**src/rtl/lcd_pattern_sched.sv**
```systemverilog
// Test-pattern sequencer for the LCD pixel generator: derives bar width by
// repeated subtraction and steps the active pattern only at frame boundaries.
module lcd_pattern_sched #(
  parameter int unsigned NUM_PAT        = 4,
  parameter int unsigned FRAMES_PER_PAT = 120,
  parameter int unsigned NUM_BARS       = 5
) (
  input  logic        lcd_pclk,
  input  logic        rst,
  input  logic [10:0] pixel_xpos,
  input  logic [10:0] pixel_ypos,
  input  logic [10:0] h_disp,
  input  logic [10:0] v_disp,
  input  logic        auto_en,
  input  logic        next_req,
  output logic [2:0]  pattern_sel,
  output logic        pattern_upd,
  output logic [10:0] bar_w,
  output logic        cfg_valid,
  output logic        frame_done,
  output logic [7:0]  frame_cnt
);

  localparam int unsigned POS_W = 11;
  localparam int unsigned SEL_W = 3;
  localparam int unsigned CNT_W = 8;

  localparam logic [POS_W-1:0] BARS       = POS_W'(NUM_BARS);
  localparam logic [SEL_W-1:0] LAST_PAT   = SEL_W'(NUM_PAT - 1);
  localparam logic [CNT_W-1:0] LAST_FRAME = CNT_W'(FRAMES_PER_PAT - 1);

  typedef enum logic {
    CALC = 1'b0,
    RUN  = 1'b1
  } state_t;

  state_t             state, state_d;
  logic               calc_first, calc_first_d;
  logic [POS_W-1:0]   rem, rem_d;
  logic [POS_W-1:0]   quo, quo_d;
  logic [POS_W-1:0]   h_reg, h_reg_d;
  logic [POS_W-1:0]   bar_w_d;
  logic               cfg_valid_d;
  logic               hit, hit_q;
  logic               frame_done_d;
  logic               pattern_upd_d;
  logic [SEL_W-1:0]   pattern_sel_d;
  logic [CNT_W-1:0]   frame_cnt_d;
  logic               pending, pending_d;
  logic               boundary;
  logic               advance;

  // Last active pixel of the frame; wraps harmlessly when a resolution is zero.
  assign hit = (pixel_xpos == (h_disp - POS_W'(1))) &&
               (pixel_ypos == (v_disp - POS_W'(1)));

  // A boundary only counts while geometry is settled for the current h_disp.
  assign boundary = hit && !hit_q && (state == RUN) && (h_disp == h_reg);
  assign advance  = pending || next_req || (auto_en && (frame_cnt == LAST_FRAME));

  // Next-state and output logic: bar-width divider plus pattern sequencing.
  always_comb begin
    state_d       = state;
    calc_first_d  = calc_first;
    rem_d         = rem;
    quo_d         = quo;
    h_reg_d       = h_reg;
    bar_w_d       = bar_w;
    cfg_valid_d   = cfg_valid;
    frame_done_d  = boundary;
    pattern_upd_d = 1'b0;
    pattern_sel_d = pattern_sel;
    frame_cnt_d   = frame_cnt;
    pending_d     = pending | next_req;

    case (state)
      CALC: begin
        if (calc_first) begin
          rem_d        = h_disp;
          quo_d        = '0;
          h_reg_d      = h_disp;
          cfg_valid_d  = 1'b0;
          calc_first_d = 1'b0;
        end else if (h_disp != h_reg) begin
          calc_first_d = 1'b1;
        end else if (rem >= BARS) begin
          rem_d = rem - BARS;
          quo_d = quo + POS_W'(1);
        end else begin
          bar_w_d     = quo;
          cfg_valid_d = 1'b1;
          state_d     = RUN;
        end
      end
      RUN: begin
        if (h_disp != h_reg) begin
          cfg_valid_d  = 1'b0;
          calc_first_d = 1'b1;
          state_d      = CALC;
        end
      end
      default: begin
        calc_first_d = 1'b1;
        state_d      = CALC;
      end
    endcase

    // Requests and auto expiry in the same frame collapse into one advance.
    if (boundary) begin
      if (advance) begin
        pattern_upd_d = 1'b1;
        pattern_sel_d = (pattern_sel >= LAST_PAT) ? '0 : pattern_sel + SEL_W'(1);
        frame_cnt_d   = '0;
        pending_d     = 1'b0;
      end else begin
        frame_cnt_d = auto_en ? frame_cnt + CNT_W'(1) : '0;
      end
    end
  end

  // State and output registers.
  always_ff @(posedge lcd_pclk) begin
    if (rst) begin
      state       <= CALC;
      calc_first  <= 1'b1;
      rem         <= '0;
      quo         <= '0;
      h_reg       <= '0;
      bar_w       <= '0;
      cfg_valid   <= 1'b0;
      hit_q       <= 1'b0;
      frame_done  <= 1'b0;
      pattern_upd <= 1'b0;
      pattern_sel <= '0;
      frame_cnt   <= '0;
      pending     <= 1'b0;
    end else begin
      state       <= state_d;
      calc_first  <= calc_first_d;
      rem         <= rem_d;
      quo         <= quo_d;
      h_reg       <= h_reg_d;
      bar_w       <= bar_w_d;
      cfg_valid   <= cfg_valid_d;
      hit_q       <= hit;
      frame_done  <= frame_done_d;
      pattern_upd <= pattern_upd_d;
      pattern_sel <= pattern_sel_d;
      frame_cnt   <= frame_cnt_d;
      pending     <= pending_d;
    end
  end

endmodule

```
**config.mk**
```make
export PLATFORM = asap7
export DESIGN_NAME = lcd_pattern_sched
export DESIGN_NICKNAME = d
export VERILOG_FILES = /design/src/rtl/lcd_pattern_sched.sv
export SDC_FILE = /design/constraint.sdc
export NUM_CORES = 1
export LEC_CHECK = 0
export ABC_AREA = 1
export BUFFER_PORTS_ARGS = -buffer_cell BUFx3_ASAP7_75t_R
export CORE_AREA = 1 1 18.8 10.2
export CORNER = TC
export CTS_BUF_LIST = BUFx2_ASAP7_75t_R BUFx4_ASAP7_75t_R BUFx8_ASAP7_75t_R
export DETAILED_ROUTE_END_ITERATION = 12
export DIE_AREA = 0 0 19.8 11.2
export PLACE_DENSITY = 0.69
export REMOVE_ABC_BUFFERS = 1
export SLEW_MARGIN = 15
export SYNTH_ARGS = -nofsm -noshare
export SYNTH_HDL_FRONTEND = slang
export SYNTH_SLANG_ARGS = --single-unit
```
**constraint.sdc**
```tcl
# times in ps, capacitances in fF
create_clock -name lcd_pclk -period 470 [get_ports lcd_pclk]
set_input_delay 47 -clock lcd_pclk [delete_from_list [all_inputs] [get_ports lcd_pclk]]
set_output_delay 47 -clock lcd_pclk [all_outputs]
set_load 1 [all_outputs]
```
==> results.sh, run 1 <==
export IMPL_ys_top_cells_by_count="INVx1 (107), DFFHQNx1 (61), NOR2x1 (61)"
export IMPL_wl_m3_um=547
export IMPL_finalSetupViolCount=0
export IMPL_dieWidth_um=19.8
export IMPL_cts_tree="done"
export IMPL_cts_sinks=61
export IMPL_hold_buffers=0
export IMPL_drt_first_pass_iters=3
export IMPL_ant_nets=0
export IMPL_grt_max_degree=31
export IMPL_leakage_nw=66.3
export IMPL_synth_seq_area_share_pct=24.4
export IMPL_antennaDiodeCount=0
export IMPL_synth_top_area_share_pct=24.4
export IMPL_peakVddDrop_mv=1.83
export IMPL_insertion_delay_ps=63
export IMPL_ios=73
export IMPL_critical_path_class="register to register"
export IMPL_cts_root_buf="BUFx4"
export IMPL_crit_slowest_cell="DFFHQNx1"
export IMPL_overflow=0
export IMPL_gp_congestion=0.571
export IMPL_avgViaCountPerCell=6.79
export IMPL_start_util_pct=46.0
export IMPL_vias=5085
export IMPL_numCtsBuffers=9
export IMPL_die_h_um=11.2
export IMPL_hold_violations=0
export IMPL_dp_cells=733
export IMPL_cts_resized=0
export IMPL_grt_usage_pct=7.95
export IMPL_synthFlopType="DFFHQNx1"
export IMPL_dr_first_iter_drc_count=41
export IMPL_clock_fmax_mhz=2350
export IMPL_whs_ps=7.65
export IMPL_wl_per_cell_um=1.87
export IMPL_rsz0062_at_grt="no"
export IMPL_clockBufferDepth=2
export IMPL_hold_class="primary input to register"
export IMPL_grt_pass1_wl_um=2260
export IMPL_rows=33
export IMPL_htree_num_levels=3
export IMPL_powerDensity_mw_per_mm2=4750
export IMPL_nets=726
export IMPL_avgSynthCellArea_um2=0.118
export IMPL_cpPeakStageDelay_ps=70
export IMPL_syn_inst=618
export IMPL_final_util_pct=51.0
export IMPL_period_share_pct=90.7
export IMPL_ys_ff_latch=61
export IMPL_final_cells=749
export IMPL_ys_types=34
export IMPL_relSlewSlack_pct=55.1
export IMPL_wl_um=1400
export IMPL_drcViolationCount=0
export IMPL_slew_violations=0
export IMPL_clock_skew_ps=4.51
export IMPL_crit_fanout=30
export IMPL_cp_common_cell="NOR2x2"
export IMPL_cp_arrival_ps=472
export IMPL_crit_buf_inv=0
export IMPL_path_cells="AND2x4 > NOR2x2 > NOR2x2 > AND2x4 > NAND2x1 > NOR2x2 > AND3x1 > NAND2x1 > OAI21x1 > NAND2x2 > OR2x2 > AOI21x1"
export IMPL_dp_hpwl_um=1130
export IMPL_fin_setup_tns_ps=0
export IMPL_outcome="finished, final reports clean"
export IMPL_synth_async_reset_ratio_pct=0
export IMPL_n_fill_cell=815
export IMPL_period_minus_slack_ps=426
export IMPL_synth_warning_count=1
export IMPL_syn2layout_area_growth_pct=10.8
export IMPL_wl_m2_um=658
export IMPL_synth_top_area_cell="DFFHQNx1"
export IMPL_maxCapViolations=0
export IMPL_dieArea_um2=222
export IMPL_synth_cell_area_um2=72.8
export IMPL_cts_post_setup_buffers_inserted=0
export IMPL_synth_most_common_cell="INVx1"
export IMPL_start_kind="register"
export IMPL_critPathTopFamily="simple AND/OR/NAND/NOR gates"
export IMPL_yosys_top_cells_area="DFFHQNx1 (24%), AOI21x1 (9.6%), NOR2x1 (7.3%), NAND2x1 (6.8%), XOR2x2 (6.6%)"
export IMPL_tightest_slew_ps=144
export IMPL_worstSetupEndpointType="register"
export IMPL_grt_pass1_vias=4781
export IMPL_port_buffers=71
export IMPL_clk_pin_slew_ps=22
export IMPL_drive_gt1_share_pct=27.5
export IMPL_critPathRequiredTime_ps=516
export IMPL_dr_wl_m4_um=152
export IMPL_coreArea_um2=158
## kinds of logic after synthesis
group / count (synthesis) / share of synthesized area [%]
XOR/XNOR: 41 / 9.05
flip-flops: 61 / 24.4
AO/OA/AOI/OAI: 136 / 21.2
buffers and inverters: 135 / 9.85
other: 1 / 0.0600
AND/OR/NAND/NOR: 244 / 35.4
## stage by stage
| stage | instance area (um2) | total power [mW] | worst slack (ps) |
|---|---|---|---|
| after floorplan | 70.5 | 0.247 | 81.5 |
| after global placement | 79.0 | 0.271 | 57.6 |
| after detailed placement | 79.0 | 0.272 | 50.8 |
| after CTS | 80.7 | 0.385 | 46.0 |
| after global routing | 80.7 | 0.394 | 25.7 |
| final | 80.7 | 0.383 | 43.7 |
## placed cells by master (no fill, tap or decap), drive strengths merged, types with 2 or more instances in the layout
| master | synthesis | layout |
|---|---|---|
| AOI21 | 60 | 60 |
| XOR2 | 30 | 30 |
| AND2 | 12 | 12 |
| OR3 | 9 | 9 |
| DFFHQN | 61 | 61 |
| OR2 | 15 | 15 |
| OAI22 | 2 | 2 |
| INV | 110 | 113 |
| NOR3 | 18 | 18 |
| NAND3 | 21 | 21 |
| OAI21 | 37 | 37 |
| BUF | 25 | 87 |
| NAND2 | 63 | 63 |
| AO21 | 20 | 20 |
| NOR2 | 73 | 73 |
| XNOR2 | 11 | 11 |
| AO22 | 7 | 7 |
| OA21 | 8 | 8 |
| AND4 | 8 | 8 |
| AND3 | 23 | 23 |
## worst paths after layout
kind / start / endpoint / slack [ps] / cells past startpoint
setup / recovery: rem[0]$_SDFFE_PP0P_ / rem[5]$_SDFFE_PP0P_ / 44 / 12
setup reg to reg: rem[0]$_SDFFE_PP0P_ / rem[5]$_SDFFE_PP0P_ / 44 / 12
hold / removal: next_req / pending$_SDFF_PP0_ / 8 / 3
hold reg to reg: bar_w[3]$_SDFFE_PP0P_ / bar_w[3]$_SDFFE_PP0P_ / 53 / 1
## power breakdown
group / leakage (nW) / switching [mW] / total [mW] / internal (mW)
Clock: 2.09 / 0.0572 / 0.117 / 0.0599
Sequential: 13.5 / 0.00431 / 0.162 / 0.158
Combinational: 50.7 / 0.0579 / 0.104 / 0.0457
Total: 66.3 / 0.119 / 0.383 / 0.264
## layout make-up
| class | count | area [um2] | share of cell area [%] |
|---|---|---|---|
| multi-input cells | 421 | 47.8 | 59.3 |
| inverters | 110 | 4.86 | 6.02 |
| clock buffers | 13 | 1.52 | 1.88 |
| well taps | 66 | 1.92 | 2.38 |
| tie cells | 1 | 0.0437 | 0.0542 |
| repair buffers | 74 | 6.53 | 8.09 |
| flip-flops and latches | 61 | 17.8 | 22.0 |
| clock inverters | 3 | 0.219 | 0.271 |
## worst register-to-register path: stages, from the launching register on
cell      delay [ps]
DFFHQNx1          70
AND2x4            28
NOR2x2            13
NOR2x2            15
AND2x4            22
NAND2x1           16
NOR2x2            17
AND3x1            33
NAND2x1           19
OAI21x1           44
NAND2x2           67
OR2x2             53
AOI21x1           13
## layer usage
layer  up-vias  GRT usage, %  part of all wire [%]
M5           0          1.90                   2.8
M3         255          12.9                    39
M1        2076             -                     -
M4          51          3.12                    11
M6           0             0                     0
M2        2703          21.0                    47
M7           -             0                     0
Note: power is estimated with default switching activity, not from simulation.
==> run 2: changes to the inputs <==
BUFFER_PORTS_ARGS = -buffer_cell BUFx2_ASAP7_75t_R   (was -buffer_cell BUFx3_ASAP7_75t_R)
==> run 2 against run 1 <==
Against the previous run:
- core utilization down 0.55 points
- power is 2.7% lower
- flip-flop and latch count unchanged
- cell count is 0.53% higher
- via count rose by 1.6%
- worst setup slack improved by 8.4 ps
- first-iteration DRC count grew 68%
- clock skew increased by 0.32 ps
- register-to-register slack improved by 8 ps
- sequential power is essentially flat
- count of clock-buffer cells in the layout down 3
- final area down 1.1%
- critical endpoint is now rem[2]$_SDFFE_PP0P_
- largest power group unchanged
- highest routed layer unchanged
==> results.sh, run 2 (synthesis gave the netlist of run 1 again) <==
export IMPL_period_share_pct=88.9
export IMPL_final_util_pct=50.4
export IMPL_crit_slowest_cell="DFFHQNx1"
export IMPL_port_buffers=71
export IMPL_wl_um=1420
export IMPL_grt_usage_pct=8.14
export IMPL_relSlewSlack_pct=29.4
export IMPL_vias=5168
export IMPL_final_common_cell="INVx1"
export IMPL_r2r_end="rem[2]$_SDFFE_PP0P_"
export IMPL_numCtsBuffers=9
export IMPL_rsz0062_at_grt="no"
export IMPL_nets=730
export IMPL_clock_skew_ps=4.82
export IMPL_outcome="finished, final reports clean"
export IMPL_hold_violations=0
export IMPL_powerDensity_mw_per_mm2=4670
export IMPL_cts_root_buf="BUFx4"
export IMPL_cts_tree="done"
export IMPL_die_h_um=11.2
export IMPL_cpPeakStageDelay_ps=70
export IMPL_drt_first_pass_iters=4
export IMPL_grt_pass1_wl_um=2300
export IMPL_post_dp_cell_area_um2=78.3
export IMPL_critPathRequiredTime_ps=518
export IMPL_fin_setup_tns_ps=0
export IMPL_n_fill_cell=846
export IMPL_worstSetupEndpoint="rem[2]$_SDFFE_PP0P_"
export IMPL_drcViolationCount=0
export IMPL_clock_fmax_mhz=2390
export IMPL_insertion_delay_ps=64
export IMPL_multi_input_area_um2=47.8
export IMPL_peakVddDrop_mv=1.37
export IMPL_path_cells="AND2x4 > NOR2x2 > NOR2x2 > AND2x4 > NAND2x1 > NOR2x2 > AND3x1 > NAND2x1 > OAI21x1 > NAND2x2 > BUFx6f > OR2x2 > AOI21x1"
export IMPL_crit_start="rem[0]$_SDFFE_PP0P_"
export IMPL_antennaDiodeCount=0
export IMPL_wl_m2_um=683
export IMPL_syn2layout_area_growth_pct=9.61
export IMPL_hold_class="primary input to register"
export IMPL_cts_resized=0
export IMPL_final_area_um2=79.8
export IMPL_clockBufferDepth=2
export IMPL_maxCapViolations=0
export IMPL_wl_m3_um=557
export IMPL_hold_buffers=0
export IMPL_cts_sinks=61
export IMPL_wl_per_cell_um=1.89
export IMPL_dieWidth_um=19.8
export IMPL_register_area_um2=17.8
export IMPL_dr_wl_m4_um=142
export IMPL_r2r_start="rem[0]$_SDFFE_PP0P_"
export IMPL_dp_slack_ps=53.3
export IMPL_critPathTopFamily="simple AND/OR/NAND/NOR gates"
export IMPL_setup_ws_ps=52.1
export IMPL_dr_first_iter_drc_count=69
export IMPL_start_kind="register"
export IMPL_gp_congestion=0.565
export IMPL_cts_post_setup_buffers_inserted=0
export IMPL_dp_cells=737
export IMPL_start_util_pct=46.0
export IMPL_coreArea_um2=158
export IMPL_grt_max_degree=26
export IMPL_worst_path_stages=13
export IMPL_cp_arrival_ps=466
export IMPL_rows=33
export IMPL_dieArea_um2=222
export IMPL_dp_hpwl_um=1160
export IMPL_grt_pass1_vias=4794
export IMPL_worstSetupEndpointType="register"
export IMPL_ant_nets=0
export IMPL_timing_reg2reg_worst_path_depth=13
export IMPL_drive_gt1_share_pct=27.9
export IMPL_overflow=0
export IMPL_slew_violations=0
export IMPL_r2r_slack_ps=52
export IMPL_crit_buf_inv=1
export IMPL_ios=73
export IMPL_final_cells=753
export IMPL_final_cell_mix="INVx1 (107), BUFx2 (71), NOR2x1 (61), DFFHQNx1 (61), AOI21x1 (60)"
export IMPL_leakage_nw=63.3
export IMPL_crit_fanout=17
export IMPL_tightest_slew_ps=226
export IMPL_htree_num_levels=3
export IMPL_clk_pin_slew_ps=24
export IMPL_p_total_mw=0.373
export IMPL_finalSetupViolCount=0
export IMPL_period_minus_slack_ps=418
export IMPL_whs_ps=7.68
export IMPL_cp_common_cell="NOR2x2"
export IMPL_avgViaCountPerCell=6.86
export IMPL_critical_path_class="register to register"
run 2: cell count changes in the layout (fill, tap and decap cells not counted):
cell / before / now
BUFx2: 1 / 71
BUFx3: 73 / 6
BUFx8: 3 / 1
INVx2: 4 / 6
INVx3: 1 / 0
INVx4: 1 / 2
INVx5: 0 / 1
run 2: metal layers:
layer	share of wire [%]	vias to the layer above	global-route usage, %
M7	0	-	0
M6	0	0	0
M5	2.8	0	1.73
M4	10	50	2.71
M3	39	289	13.1
M2	48	2745	22.3
M1	-	2084	-
run 2: worst min-delay path by stage:
| stage | cells past startpoint | from | slack [ps] | end |
|---|---|---|---|---|
| CTS | 3 | next_req | 6 | pending$_SDFF_PP0_ |
| finish | 3 | next_req | 8 | pending$_SDFF_PP0_ |
| detailed placement | 1 | bar_w[10]$_SDFFE_PP0P_ | 53 | bar_w[10]$_SDFFE_PP0P_ |
| floorplan | 1 | rst | 42 | frame_cnt[7]$_SDFFE_PP0P_ |
| global route | 3 | next_req | 5 | pending$_SDFF_PP0_ |
| global placement | 1 | bar_w[10]$_SDFFE_PP0P_ | 53 | bar_w[10]$_SDFFE_PP0P_ |
run 2: where the power goes:
| part | total (mW) | switching, mW | internal (mW) |
|---|---|---|---|
| logic | 0.103 | 0.0585 | 0.0442 |
| registers | 0.162 | 0.00438 | 0.158 |
| clock network | 0.108 | 0.0613 | 0.0463 |
| total | 0.373 | 0.124 | 0.248 |
run 2: area by class of cell:
cell class	instances	area share, %
Tie cell	1	0.0548
Clock inverter	6	0.566
Multi-Input combinational cell	421	59.9
Clock buffer	10	1.37
Timing Repair Buffer	78	7.32
Inverter	110	6.08
Tap cell	66	2.41
Sequential cell	61	22.3
run 2: worst reg2reg max path, delay by kind of cell (launching register included):
kind,cells,stage delay (ps)
simple gates,10,238
compound gates,2,59
buf+inv,1,36
flops,1,70
